[src/rtl/uart_tx_frame_ctrl.sv]
// UART transmit frame controller: serialises a handshaked parallel word as
// start, LSB-first data, optional parity and 1/2 stop bits, OVERSAMPLE ticks per bit.
`timescale 1ns / 1ps

module uart_tx_frame_ctrl #(
  parameter int unsigned DATA_BITS   = 8,
  parameter int unsigned OVERSAMPLE  = 16,
  parameter int unsigned PARITY_MODE = 0,
  parameter int unsigned STOP_BITS   = 1
) (
  input  logic                 clk,
  input  logic                 areset_n,
  input  logic                 counter_tick,
  input  logic [DATA_BITS-1:0] tx_data,
  input  logic                 tx_valid,
  output logic                 tx_ready,
  output logic                 tx,
  output logic                 busy,
  output logic                 done
);

  localparam int unsigned SW = (OVERSAMPLE > 1) ? $clog2(OVERSAMPLE) : 1;
  localparam logic [SW-1:0] SLast = SW'(OVERSAMPLE - 1);
  localparam logic [3:0] NDataLast = 4'(DATA_BITS - 1);
  localparam logic [3:0] NStopLast = 4'(STOP_BITS - 1);
  localparam bit HasParity = (PARITY_MODE != 0);

  if (DATA_BITS < 5 || DATA_BITS > 9 || OVERSAMPLE < 2 || PARITY_MODE > 2 ||
      STOP_BITS < 1 || STOP_BITS > 2) begin : g_bad_param
    $error("uart_tx_frame_ctrl: illegal parameter value");
  end

  typedef enum logic [2:0] {
    StIdle,
    StStart,
    StData,
    StParity,
    StStop
  } state_e;

  state_e               state_q;
  logic [SW-1:0]        s_q;
  logic [3:0]           n_q;
  logic [DATA_BITS-1:0] shreg_q;
  logic                 par_q;
  logic                 tx_q;

  logic bit_end;
  logic last_stop;
  logic accept;
  logic parity_new;

  assign bit_end    = counter_tick && (s_q == SLast);
  assign last_stop  = (state_q == StStop) && bit_end && (n_q == NStopLast);
  // Ready is offered on the last stop tick too, so a waiting word chains with no idle gap.
  assign tx_ready   = areset_n && ((state_q == StIdle) || last_stop);
  assign done       = areset_n && last_stop;
  assign accept     = tx_valid && tx_ready;
  assign busy       = (state_q != StIdle);
  assign tx         = tx_q;
  assign parity_new = (PARITY_MODE == 2) ? ~^tx_data : ^tx_data;

  // tx_q is loaded with the line value of the state being entered.
  always_ff @(posedge clk) begin
    if (!areset_n) begin
      state_q <= StIdle;
      s_q     <= '0;
      n_q     <= '0;
      shreg_q <= '0;
      par_q   <= 1'b0;
      tx_q    <= 1'b1;
    end else if (accept) begin
      state_q <= StStart;
      s_q     <= '0;
      n_q     <= '0;
      shreg_q <= tx_data;
      par_q   <= parity_new;
      tx_q    <= 1'b0;
    end else if (counter_tick && (state_q != StIdle)) begin
      if (!bit_end) begin
        s_q <= s_q + SW'(1);
      end else begin
        s_q <= '0;
        unique case (state_q)
          StStart: begin
            state_q <= StData;
            tx_q    <= shreg_q[0];
          end
          StData: begin
            shreg_q <= shreg_q >> 1;
            if (n_q == NDataLast) begin
              n_q <= '0;
              if (HasParity) begin
                state_q <= StParity;
                tx_q    <= par_q;
              end else begin
                state_q <= StStop;
                tx_q    <= 1'b1;
              end
            end else begin
              n_q  <= n_q + 4'd1;
              tx_q <= shreg_q[1];
            end
          end
          StParity: begin
            state_q <= StStop;
            tx_q    <= 1'b1;
          end
          StStop: begin
            tx_q <= 1'b1;
            if (n_q == NStopLast) begin
              state_q <= StIdle;
              n_q     <= '0;
            end else begin
              n_q <= n_q + 4'd1;
            end
          end
          default: begin
            state_q <= StIdle;
            tx_q    <= 1'b1;
          end
        endcase
      end
    end
  end

endmodule
[config.mk]
export PLATFORM = asap7
export DESIGN_NAME = uart_tx_frame_ctrl
export DESIGN_NICKNAME = d
export VERILOG_FILES = /design/src/rtl/uart_tx_frame_ctrl.sv
export SDC_FILE = /design/constraint.sdc
export NUM_CORES = 1
export LEC_CHECK = 0
export BUFFER_PORTS_ARGS = -buffer_cell BUFx4_ASAP7_75t_R
export CORE_ASPECT_RATIO = 1.4
export CORE_MARGIN = 0.5
export CORE_UTILIZATION = 25
export CORNER = BC
export CTS_CLUSTER_SIZE = 24
export DETAILED_ROUTE_END_ITERATION = 7
export PLACE_DENSITY = 0.47
export SLEW_MARGIN = 20
export SYNTH_ARGS = -nofsm -noshare
export SYNTH_HDL_FRONTEND = slang
export SYNTH_SLANG_ARGS = --single-unit
[constraint.sdc]
# times in ps, capacitances in fF
create_clock -name clk -period 590 [get_ports clk]
set_clock_uncertainty 10 [all_clocks]
set_input_delay 29.5 -clock clk [delete_from_list [all_inputs] [get_ports clk]]
set_output_delay 29.5 -clock clk [all_outputs]
set_load 2 [all_outputs]
==> results of run 1 <==
## cell type report
cell class              instances  share of cell area
repair buffers                 16              0.0815
inverters                      11              0.0259
well taps                      70               0.104
flip-flops and latches         20               0.296
multi-input cells              91               0.478
clock inverters                 1             0.00370
clock buffers                   3              0.0111
## through the flow
| step | power (mW) | hold slack (ps) | std cells | setup slack, ps |
|---|---|---|---|---|
| after floorplan | 0.0669 | 22.1 | 128 | 387 |
| final | 0.0941 | 3.67 | 212 | 332 |
| after detailed placement | 0.0705 | 37.1 | 207 | 351 |
| after global placement | 0.0704 | 36.7 | 207 | 354 |
| after global routing | 0.0967 | 4.02 | 212 | 327 |
| after CTS | 0.0947 | 3.33 | 212 | 332 |
## metal layers
layer  vias up  share of wire  GRT usage
M6           0              0          0
M5           0          0.020     0.0156
M1         482              -          -
M7           -              0          0
M4           7          0.047     0.0130
M3          44           0.53      0.104
M2         577           0.40      0.104
## sequential cells by signal, indices dropped and copies added, names as in the netlist
signal	cells
state_q	3
n_q	4
s_q	4
shreg_q	8
tx	1
## where the power goes
| part | total, mW | internal, mW | switching [mW] |
|---|---|---|---|
| Combinational | 0.0147 | 0.00828 | 0.00642 |
| Sequential | 0.0538 | 0.0527 | 0.00110 |
| Clock | 0.0256 | 0.00792 | 0.0177 |
| Total | 0.0941 | 0.0689 | 0.0252 |
## cell families after synthesis
group / after synthesis / synth area share
buf+inv: 17 / 0.0785
compound gates: 38 / 0.268
simple gates: 52 / 0.291
flops: 20 / 0.353
xor+xnor: 1 / 0.00970
## placed cells by master, fill, tap and decap left out, types with 2 or more instances in the layout
| cell type | n |
|---|---|
| INVx3 | 2 |
| AND2x2 | 13 |
| OA21x2 | 18 |
| AND4x1 | 2 |
| BUFx4 | 15 |
| OR3x1 | 5 |
| AO21x1 | 6 |
| DFFHQNx1 | 20 |
| NAND2x1 | 6 |
| BUFx2 | 4 |
| OA211x2 | 2 |
| AOI21x1 | 2 |
| OR4x1 | 3 |
| INVx1 | 10 |
| AND3x1 | 10 |
| AND5x1 | 3 |
| NOR2x1 | 6 |
| AOI211x1 | 7 |
## how the worst max path moves through the flow
stage | from | cells past startpoint | endpoint
floorplan | state_q[1] | 7 | state_q[0]
global placement | state_q[1] | 5 | shreg_q[1]
detailed placement | state_q[1] | 5 | shreg_q[4]
CTS | s_q[1] | 4 | done
global route | s_q[1] | 4 | done
finish | s_q[1] | 4 | done
## worst register-to-register path, stage by stage, from the launching register on
cell	delay [ps]
DFFHQNx1	54
AND2x2	24
AND5x1	33
AO32x1	64
AND2x2	30
OA21x2	16
## timing repair
| action | 4_1_cts | 5_1_grt |
|---|---|---|
| setup buffers | 0 | 0 |
| hold endpoints to repair | 1 | 0 |
| hold buffers | 1 | 0 |
==> out/qor.json, run 1 <==
{
  "setup_path": {
    "timing.critical_path.buf_inv": 2,
    "setup.worst_path.start_class": "flop",
    "setup.reg_to_reg.worst_slack_ps": 352,
    "cp_endpoint_kind": "primary output",
    "timing.critical_path.fanout_max": 12,
    "critical_path.cell_chain": "OR5x1, INVx1, AND5x1, BUFx4",
    "timing.reg2reg.worst_path_depth": 5,
    "worst_path_largest_cell_delay_ps": 63,
    "r2r_start": "state_q[1]",
    "worst-endpoint-required_ps": 551,
    "r2r-end": "shreg_q[6]",
    "criticalPathCategory": "flop to primary output",
    "timing.critical_path.max_delay_family": "simple AND/OR/NAND/NOR gates",
    "arrival_ps": 218,
    "timing.critical_path.slowest_stage_cell": "OR5x1"
  },
  "place": {
    "post-dp-hpwl_microns": 237,
    "routabilityCongestion": 0.507,
    "postPlaceCellArea_sq_um": 19.3,
    "port_buffers": 15
  },
  "drt": {
    "drt_first_pass_iters": 2,
    "drt_wl_total_microns": 300,
    "m3_layer_wire_length_in_the_routed_design_microns": 159,
    "wl_m4_microns": 14,
    "drtAntennaViolNets": 0,
    "vias": 1110,
    "wl_per_cell_microns": 1.42,
    "detail_route.iter0.violations": 15,
    "post_drt_via_cell_ratio": 5.24,
    "m2_wire_length_microns": 119,
    "detail_route.drc_violations": 0
  },
  "yosys": {
    "yosysWarnings": 1,
    "synth_largest_type_area_fraction": 0.353,
    "synthArstFlopShare": 0,
    "postSynthNetCount": 140,
    "netlist_top_cells_count": "DFFHQNx1 (20), OA21x2 (18), AND2x2 (13)",
    "sequential_to_total_area_share_from_yosys_stat": 0.353,
    "synthesis.area_sq_um": 16.5,
    "synth_cell_types": 28,
    "synth_top_flop_cell": "DFFHQNx1",
    "synth.ff_latch_count": 20,
    "synthCells": 128,
    "postSynthAreaPerCell_sq_um": 0.129,
    "yosysMostFrequentCell": "DFFHQNx1",
    "synth.area.top_cells": "DFFHQNx1 (35%), OA21x2 (11%), AOI211x1 (7.4%)",
    "synthDominantAreaCellType": "DFFHQNx1"
  },
  "cts": {
    "clock-sinks": 20,
    "htree_levels": 1,
    "clk-insertion-delay-late_ps": 35,
    "cts_root_buffer": "BUFx2",
    "max-clock-path-buffers": 2,
    "cts_buffers": 3,
    "cts_tree": "done",
    "post_cts_resize_count": 0,
    "path_clk_slew_ps": 27
  },
  "sta": {
    "worst_slew_margin_rel": 0.659,
    "max_freq_mhz": 3880,
    "fin_crit_sh": 0.437,
    "max_slew_violation_count": 0,
    "min_period_ps": 258,
    "setup_viol": 0,
    "rsz_0062_raised_after_global_routing": "false",
    "timing.setup.tns_ps": 0,
    "hold_viol": 0,
    "tightestPinTransition_ps": 109
  },
  "min_path": {
    "hold_path_end": "shreg_q[7]",
    "worstHoldPathType": "input pin to flop",
    "worst_hold_startpoint": "tx_data[7]",
    "number_of_cells_on_the_worst_hold_path": 3
  },
  "die": {
    "core_region_area_sq_um": 64.3,
    "die_area_sq_um": 83.6,
    "initial_core_util": 0.257,
    "placementRows": 35,
    "chipHeight_microns": 10.6,
    "die_w_microns": 7.87,
    "io-pin-count": 16
  },
  "global_route": {
    "grt_overflow": 0,
    "grt_first_pass_wirelength_microns": 505,
    "grt_use_total": 0.0490,
    "grt_start_max_net_pins": 19,
    "via_count_of_the_first_global_routing_pass": 1114
  },
  "power": {
    "vdd.ir_drop.worst_mv": 0.807,
    "power-per-cell-area_mw_per_mm2": 4780,
    "leakage_nw": 11.6
  },
  "finish": {
    "multi_input_combinational_cell_area_sq_um": 9.40,
    "final_layout_size_suffix_gt1_frac": 0.408,
    "register_area_sq_um": 5.83,
    "nFillCells": 308,
    "num_antenna_cells": 0,
    "finalInstanceArea_sq_um": 19.7,
    "finalCoreUtilization": 0.306,
    "area_delta_synth_final_pct": 19.0,
    "finish.net_count": 155
  },
  "outcome": {
    "outcome": "complete, no violations"
  },
  "flow_run": {
    "max_cap_viol_count": 0
  }
}
(Power assumes the default switching activity.)
==> run 2, diff against run 1 <==
PLACE_DENSITY = 0.48   (was 0.47)
clock period = 237 ps   (was 590 ps; I/O delays follow)
==> out/qor.json, run 2 (same netlist as run 1, synthesis figures left out) <==
{
  "outcome": {
    "outcome": "complete, no violations"
  },
  "global_route": {
    "grt_first_pass_wirelength": {"value": 516, "unit": "microns", "change": "+2.2%"},
    "via_count_of_the_first_global_routing_pass": {"value": 1167, "change": "+4.8%"},
    "grt_use_total": {"value": 0.0492, "change": "+0.000201"},
    "grt_start_max_net_pins": {"value": 19, "change": "unchanged"},
    "grt_overflow": {"value": 0, "change": "unchanged"}
  },
  "finish": {
    "num_antenna_cells": {"value": 0, "change": "unchanged"},
    "finalCoreUtilization": {"value": 0.324, "change": "+0.0179"},
    "most_used_cells_in_the_layout_excluding_fill_and_tap_cells": "DFFHQNx1 (20), OA21x2 (18), BUFx2 (15), BUFx4 (15), AND2x2 (13)",
    "area_delta_synth_final_pct": 26.0,
    "registers.top_by_ff_count": "shreg_q",
    "largest_register_ffs": {"value": 8, "change": "unchanged"},
    "mostFrequentLayoutCell": "DFFHQNx1",
    "final_layout_size_suffix_gt1_frac": {"value": 0.465, "change": "+0.0565"},
    "finalInstanceArea": {"value": 20.8, "unit": "sq um", "change": "+5.9%"},
    "largestRegisters": "shreg_q (8), n_q (4), s_q (4)",
    "finish.net_count": {"value": 170, "change": "+9.7%"}
  },
  "drt": {
    "drt_first_pass_iters": {"value": 3, "change": "+1"},
    "detail_route.iter0.violations": {"value": 37, "change": "+22"},
    "detail_route.drc_violations": {"value": 0, "change": "unchanged"},
    "drt_wl_total": {"value": 315, "unit": "microns", "change": "+5.0%"},
    "vias": {"value": 1209, "change": "+8.9%"},
    "wl_per_cell": {"value": 1.39, "unit": "microns", "change": "-1.9%"},
    "post_drt_via_cell_ratio": {"value": 5.33, "change": "+1.7%"},
    "drtAntennaViolNets": {"value": 0, "change": "unchanged"}
  },
  "place": {
    "post-dp-hpwl": {"value": 234, "unit": "microns", "change": "-1.0%"},
    "port_buffers": {"value": 15, "change": "unchanged"},
    "postPlaceCellArea": {"value": 19.7, "unit": "sq um", "change": "+1.8%"},
    "routabilityCongestion": {"value": 0.506, "change": "-0.16%"}
  },
  "die": {
    "placementRows": {"value": 35, "change": "unchanged"},
    "chipHeight": {"value": 10.6, "unit": "microns", "change": "unchanged"},
    "initial_core_util": {"value": 0.257, "change": "unchanged"},
    "io-pin-count": {"value": 16, "change": "unchanged"},
    "die_w": {"value": 7.87, "unit": "microns", "change": "unchanged"},
    "core_region_area": {"value": 64.3, "unit": "sq um", "change": "unchanged"},
    "die_area": {"value": 83.6, "unit": "sq um", "change": "unchanged"}
  },
  "power": {
    "power-per-cell-area": {"value": 11600, "unit": "mW/mm^2", "change": "+140%"},
    "leakage": {"value": 12.6, "unit": "nW", "change": "+8.8%"},
    "vdd.ir_drop.worst": {"value": 2.31, "unit": "mV", "change": "+190%"}
  },
  "min_path": {
    "number_of_cells_on_the_worst_hold_path": {"value": 3, "change": "unchanged"},
    "worst_hold_startpoint": "areset_n",
    "worstHoldPathType": "input pin to flop",
    "hold_path_end": "shreg_q[2]"
  },
  "setup_path": {
    "worst-endpoint-required": {"value": 215, "unit": "ps", "change": "-335 ps"},
    "r2r-end": "shreg_q[0]",
    "cp_endpoint_kind": "primary output",
    "critical_path.cell_chain": "OR5x1, INVx1, AND5x1, BUFx4",
    "worst_path_largest_cell_delay": {"value": 57, "unit": "ps", "change": "-6 ps"},
    "arrival": {"value": 204, "unit": "ps", "change": "-14 ps"},
    "r2r_start": "state_q[0]",
    "timing.critical_path.buf_inv": {"value": 2, "change": "unchanged"},
    "timing.critical_path.slowest_stage_cell": "DFFHQNx1",
    "timing.reg2reg.worst_path_depth": {"value": 6, "change": "+1"},
    "setup.reg_to_reg.worst_slack": {"value": 30, "unit": "ps", "change": "-322 ps"},
    "criticalPathCategory": "flop to primary output",
    "timing.critical_path.max_delay_family": "simple AND/OR/NAND/NOR gates",
    "setup.worst_path.start_class": "flop",
    "timing.critical_path.fanout_max": {"value": 7, "change": "-5"}
  },
  "cts": {
    "path_clk_slew": {"value": 31, "unit": "ps", "change": "+4 ps"},
    "htree_levels": {"value": 1, "change": "unchanged"},
    "cts_tree": "done",
    "cts_buffers": {"value": 3, "change": "unchanged"},
    "clk-insertion-delay-late": {"value": 36, "unit": "ps", "change": "about the same"},
    "clock-sinks": {"value": 20, "change": "unchanged"},
    "max-clock-path-buffers": {"value": 2, "change": "unchanged"},
    "cts_root_buffer": "BUFx2",
    "post_cts_resize_count": {"value": 0, "change": "unchanged"}
  },
  "sta": {
    "hold_viol": {"value": 0, "change": "unchanged"},
    "max_freq_mhz": 4420,
    "tightestPinTransition": {"value": 58.7, "unit": "ps", "change": "-50.3 ps"},
    "setup_viol": {"value": 0, "change": "unchanged"},
    "rsz_0062_raised_after_global_routing": "false",
    "timing.setup.tns": {"value": 0, "unit": "ps", "change": "unchanged"},
    "fin_crit_sh": 0.954,
    "min_period_ps": 226,
    "worst_slew_margin_rel": {"value": 0.816, "change": "+0.157"},
    "max_slew_violation_count": {"value": 0, "change": "unchanged"}
  },
  "flow_run": {
    "max_cap_viol_count": {"value": 0, "change": "unchanged"}
  }
}
-- run 2: cell count changes in the layout (fill, tap and decap cells not counted) --
cell,change
BUFx2,+11
BUFx3,+4
-- run 2: per-stage QoR --
stage	cells	total power, mW	worst slack (ps)	hold WS, ps
2_1_floorplan	128	0.167	33.5	4.46
3_3_place_gp	211	0.176	30.8	22.6
3_5_place_dp	211	0.176	28.9	22.9
4_1_cts	227	0.242	10.2	0.240
5_1_grt	227	0.246	4.75	0.760
6_report	227	0.241	11.0	0.742
-- run 2: layout make-up --
class	instances	area [sq um]
sequential	20	5.83
timing repair buffer	31	2.76
clock inverter	1	0.0729
inverter	11	0.510
multi-input combinational	91	9.40
fill	301	43.5
clock buffer	3	0.219
tap	70	2.04
-- run 2: how the worst max path moves through the flow --
| stage | startpoint | end | slack, ps | depth (start not counted) |
|---|---|---|---|---|
| finish | s_q[1] | done | 11 | 4 |
| CTS | s_q[1] | done | 10 | 4 |
| floorplan | state_q[1] | state_q[0] | 34 | 7 |
| detailed placement | state_q[0] | shreg_q[3] | 29 | 6 |
| global placement | state_q[0] | shreg_q[0] | 31 | 6 |
| global route | s_q[1] | done | 5 | 4 |
-- run 2: report_power, final --
group | total [mW] | leakage, nW | internal [mW] | switching [mW]
clock | 0.0661 | 0.179 | 0.0198 | 0.0463
sequential | 0.134 | 3.25 | 0.131 | 0.00268
combinational | 0.0410 | 9.16 | 0.0239 | 0.0171
total | 0.241 | 12.6 | 0.175 | 0.0661
-- run 2: worst register-to-register path, stage delays in order (launching register included) --
cell,delay (ps)
DFFHQNx1,50
AND2x2,21
AND5x1,33
AO32x1,21
BUFx3,25
AND2x2,27
OA21x2,15
-- run 2: timing repair --
item / in CTS / in global routing
hold buffers: 12 / 0
setup buffers: 0 / 0
endpoints found under the hold margin: 11 / 0
endpoints found under the setup margin: 0 / 0
-- run 2: per-layer routing --
metal  wire length, microns  global-route usage  vias to the layer above
M7                        0                   0                        -
M6                        0                   0                        0
M5                        2             0.00936                        0
M4                       17              0.0135                        4
M3                      169               0.103                       49
M2                      126               0.111                      644
M1                        -                   -                      512
==> run 3, diff against run 2 <==
--- a/config.mk
+++ b/config.mk
@@ -6,5 +6,4 @@
 export NUM_CORES = 1
 export LEC_CHECK = 0
-export BUFFER_PORTS_ARGS = -buffer_cell BUFx4_ASAP7_75t_R
 export CORE_ASPECT_RATIO = 1.4
 export CORE_MARGIN = 0.5
@@ -13,5 +12,7 @@
 export CTS_CLUSTER_SIZE = 24
 export DETAILED_ROUTE_END_ITERATION = 7
-export PLACE_DENSITY = 0.48
+export DONT_BUFFER_PORTS = 1
+export GPL_ROUTABILITY_DRIVEN = 0
+export PLACE_DENSITY = 0.46
 export SLEW_MARGIN = 20
 export SYNTH_ARGS = -nofsm -noshare
--- a/constraint.sdc
+++ b/constraint.sdc
@@ -4,3 +4,3 @@
 set_input_delay 11.85 -clock clk [delete_from_list [all_inputs] [get_ports clk]]
 set_output_delay 11.85 -clock clk [all_outputs]
-set_load 2 [all_outputs]
+set_load 5 [all_outputs]
==> out/qor.json, run 3 (same netlist as run 1, synthesis figures left out) <==
{
  "drt": {
    "drtAntennaViolNets": {"value": 0, "change": "unchanged"},
    "post_drt_via_cell_ratio": {"value": 5.62, "change": "+5.5%"},
    "detail_route.iter0.violations": {"value": 31, "change": "-16%"},
    "vias": {"value": 1281, "change": "+6.0%"},
    "drt_first_pass_iters": {"value": 2, "change": "-1"},
    "drt_wl_total": {"value": 325, "unit": "microns", "change": "+3.2%"},
    "m3_layer_wire_length_in_the_routed_design": {"value": 169, "unit": "microns", "change": "unchanged"},
    "wl_per_cell": {"value": 1.43, "unit": "microns", "change": "+2.7%"},
    "wl_m4": {"value": 21, "unit": "microns", "change": "+24%"},
    "m2_wire_length": {"value": 128, "unit": "microns", "change": "+1.6%"},
    "detail_route.drc_violations": {"value": 0, "change": "unchanged"}
  },
  "finish": {
    "register_area": {"value": 5.83, "unit": "sq um", "change": "unchanged"},
    "finish.net_count": {"value": 171, "change": "+0.59%"},
    "most_used_cells_in_the_layout_excluding_fill_and_tap_cells": "BUFx2 (32), DFFHQNx1 (20), OA21x2 (18)",
    "registers.top_by_ff_count": "shreg_q",
    "largest_register_ffs": {"value": 8, "change": "unchanged"},
    "largestRegisters": "shreg_q (8), n_q (4), s_q (4)",
    "num_antenna_cells": {"value": 0, "change": "unchanged"},
    "nFillCells": {"value": 305, "change": "+1.3%"},
    "multi_input_combinational_cell_area": {"value": 9.40, "unit": "sq um", "change": "unchanged"},
    "finalCoreUtilization": {"value": 0.318, "change": "-0.00589"},
    "final_layout_size_suffix_gt1_frac": {"value": 0.468, "change": "+0.00339"},
    "area_delta_synth_final_pct": 23.7,
    "mostFrequentLayoutCell": "BUFx2"
  },
  "setup_path": {
    "cp_endpoint_kind": "flop",
    "timing.critical_path.fanout_max": {"value": 18, "change": "+11"},
    "worst-endpoint-required": {"value": 255, "unit": "ps", "change": "+40 ps"},
    "setup.worst_path.start_class": "flop",
    "arrival": {"value": 246, "unit": "ps", "change": "+42 ps"},
    "criticalPathCategory": "flop to flop"
  },
  "sta": {
    "timing.setup.tns": {"value": 0, "unit": "ps", "change": "unchanged"},
    "max_freq": {"value": 4390, "unit": "MHz", "change": "-0.72%"},
    "worst_slew_margin_rel": {"value": 0.818, "change": "+0.00159"},
    "setup_viol": {"value": 0, "change": "unchanged"},
    "fin_crit_sh": {"value": 0.961, "change": "+0.00692"},
    "tightestPinTransition": {"value": 58.2, "unit": "ps", "change": "-0.509 ps"},
    "min_period": {"value": 228, "unit": "ps", "change": "+1.64 ps"},
    "whs": {"value": 2.45, "unit": "ps", "change": "+1.71 ps"},
    "max_slew_violation_count": {"value": 0, "change": "unchanged"},
    "rsz_0062_raised_after_global_routing": "false",
    "hold_viol": {"value": 0, "change": "unchanged"}
  },
  "cts": {
    "cts_buffers": {"value": 3, "change": "unchanged"},
    "clk-insertion-delay-late": {"value": 36, "unit": "ps", "change": "about the same"},
    "htree_levels": {"value": 1, "change": "unchanged"},
    "cts_tree": "done",
    "cts_root_buffer": "BUFx2",
    "path_clk_slew": {"value": 29, "unit": "ps", "change": "about the same"},
    "max-clock-path-buffers": {"value": 2, "change": "unchanged"},
    "cts_setup_buffers": {"value": 0, "change": "unchanged"},
    "clock-sinks": {"value": 20, "change": "unchanged"}
  },
  "die": {
    "die_area": {"value": 83.6, "unit": "sq um", "change": "unchanged"},
    "io-pin-count": {"value": 16, "change": "unchanged"},
    "chipHeight": {"value": 10.6, "unit": "microns", "change": "unchanged"},
    "die_w": {"value": 7.87, "unit": "microns", "change": "unchanged"},
    "core_region_area": {"value": 64.3, "unit": "sq um", "change": "unchanged"},
    "initial_core_util": {"value": 0.257, "change": "unchanged"},
    "placementRows": {"value": 35, "change": "unchanged"}
  },
  "global_route": {
    "grt_start_max_net_pins": {"value": 19, "change": "unchanged"},
    "grt_first_pass_wirelength": {"value": 540, "unit": "microns", "change": "+4.7%"},
    "grt_overflow": {"value": 0, "change": "unchanged"},
    "grt_use_total": {"value": 0.0528, "change": "+0.00359"},
    "via_count_of_the_first_global_routing_pass": {"value": 1228, "change": "+5.2%"}
  },
  "min_path": {
    "worstHoldPathType": "input pin to flop"
  },
  "power": {
    "sw_frac_of_total": {"value": 0.276, "change": "+0.00155"},
    "vdd.ir_drop.worst": {"value": 2.26, "unit": "mV", "change": "-2.4%"},
    "power_frac_clock": {"value": 0.270, "change": "-0.004"},
    "pwr-share-seq": {"value": 0.565, "change": "+0.009"},
    "p_int": {"value": 0.172, "unit": "mW", "change": "-1.8%"},
    "fraction_of_power_consumed_by_combinational_cells": {"value": 0.165, "change": "-0.005"},
    "p_switching": {"value": 0.0654, "unit": "mW", "change": "-1.0%"},
    "leakage": {"value": 12.2, "unit": "nW", "change": "-3.4%"},
    "power-per-cell-area": {"value": 11600, "unit": "mW/mm^2", "change": "+0.22%"}
  },
  "outcome": {
    "outcome": "complete, no violations"
  },
  "place": {
    "post-dp-hpwl": {"value": 229, "unit": "microns", "change": "-2.3%"},
    "port_buffers": {"value": 0, "change": "-15"}
  },
  "flow_run": {
    "max_cap_viol_count": {"value": 0, "change": "unchanged"}
  }
}
==> run 3: changes by cell type in the layout (fill, tap and decap cells not counted) <==
cell | before | now
BUFx4 | 15 | 0
BUFx3 | 4 | 3
BUFx2 | 15 | 32
==> run 3: worst paths after layout <==
path	slack [ps]	endpoint	cells past startpoint	startpoint
worst max-delay path	9	shreg_q[6]	7	state_q[1]
worst min-delay path	2	shreg_q[2]	4	tx_data[2]
worst min register to register	41	n_q[1]	2	n_q[1]
worst max register to register	9	shreg_q[6]	7	state_q[1]
==> run 3: cell type report <==
class                   count  area share
multi-input cells          91       0.460
inverters                  11      0.0249
well taps                  70      0.0998
clock buffers               3      0.0107
clock inverters             1     0.00356
repair buffers             32       0.116
flip-flops and latches     20       0.285
==> run 3: through the flow <==
stage	setup slack [ps]	total power [mW]	std cells	area, sq um
final	9.36	0.237	228	20.5
after global routing	2.85	0.244	228	20.5
after CTS	10.6	0.238	228	20.5
after detailed placement	21.4	0.167	195	18.1
after global placement	24.0	0.167	195	18.1
after floorplan	33.5	0.168	128	16.5
==> run 3: routing by layer <==
| metal | share of wire | track usage | up-vias |
|---|---|---|---|
| M5 | 0.015 | 0.0140 | 0 |
| M2 | 0.39 | 0.119 | 701 |
| M4 | 0.065 | 0.0114 | 6 |
| M3 | 0.52 | 0.111 | 60 |
| M1 | - | - | 514 |
| M7 | 0 | 0 | - |
| M6 | 0 | 0 | 0 |
==> run 3: what timing repair did <==
action	CTS	global route
gates resized for setup	0	0
endpoints found under the hold margin	20	0
setup endpoints to repair	0	0
hold buffers	29	0
==> run 3: power by group through the flow <==
stage                     Sequential (mW)  Clock, mW  Combinational [mW]
after floorplan                     0.139          0              0.0295
after global placement              0.139          0              0.0274
after detailed placement            0.139          0              0.0276
after CTS                           0.134     0.0644              0.0393
after global routing                0.134     0.0684              0.0410
final                               0.134     0.0641              0.0391
==> run 3: critical path, stage by stage (launching register included) <==
cell and delay, ps:
DFFHQNx1 54, AND2x2 24, AND5x1 34, AO32x1 21, BUFx3 26, AND2x2 21
BUFx2 12, OA21x2 14
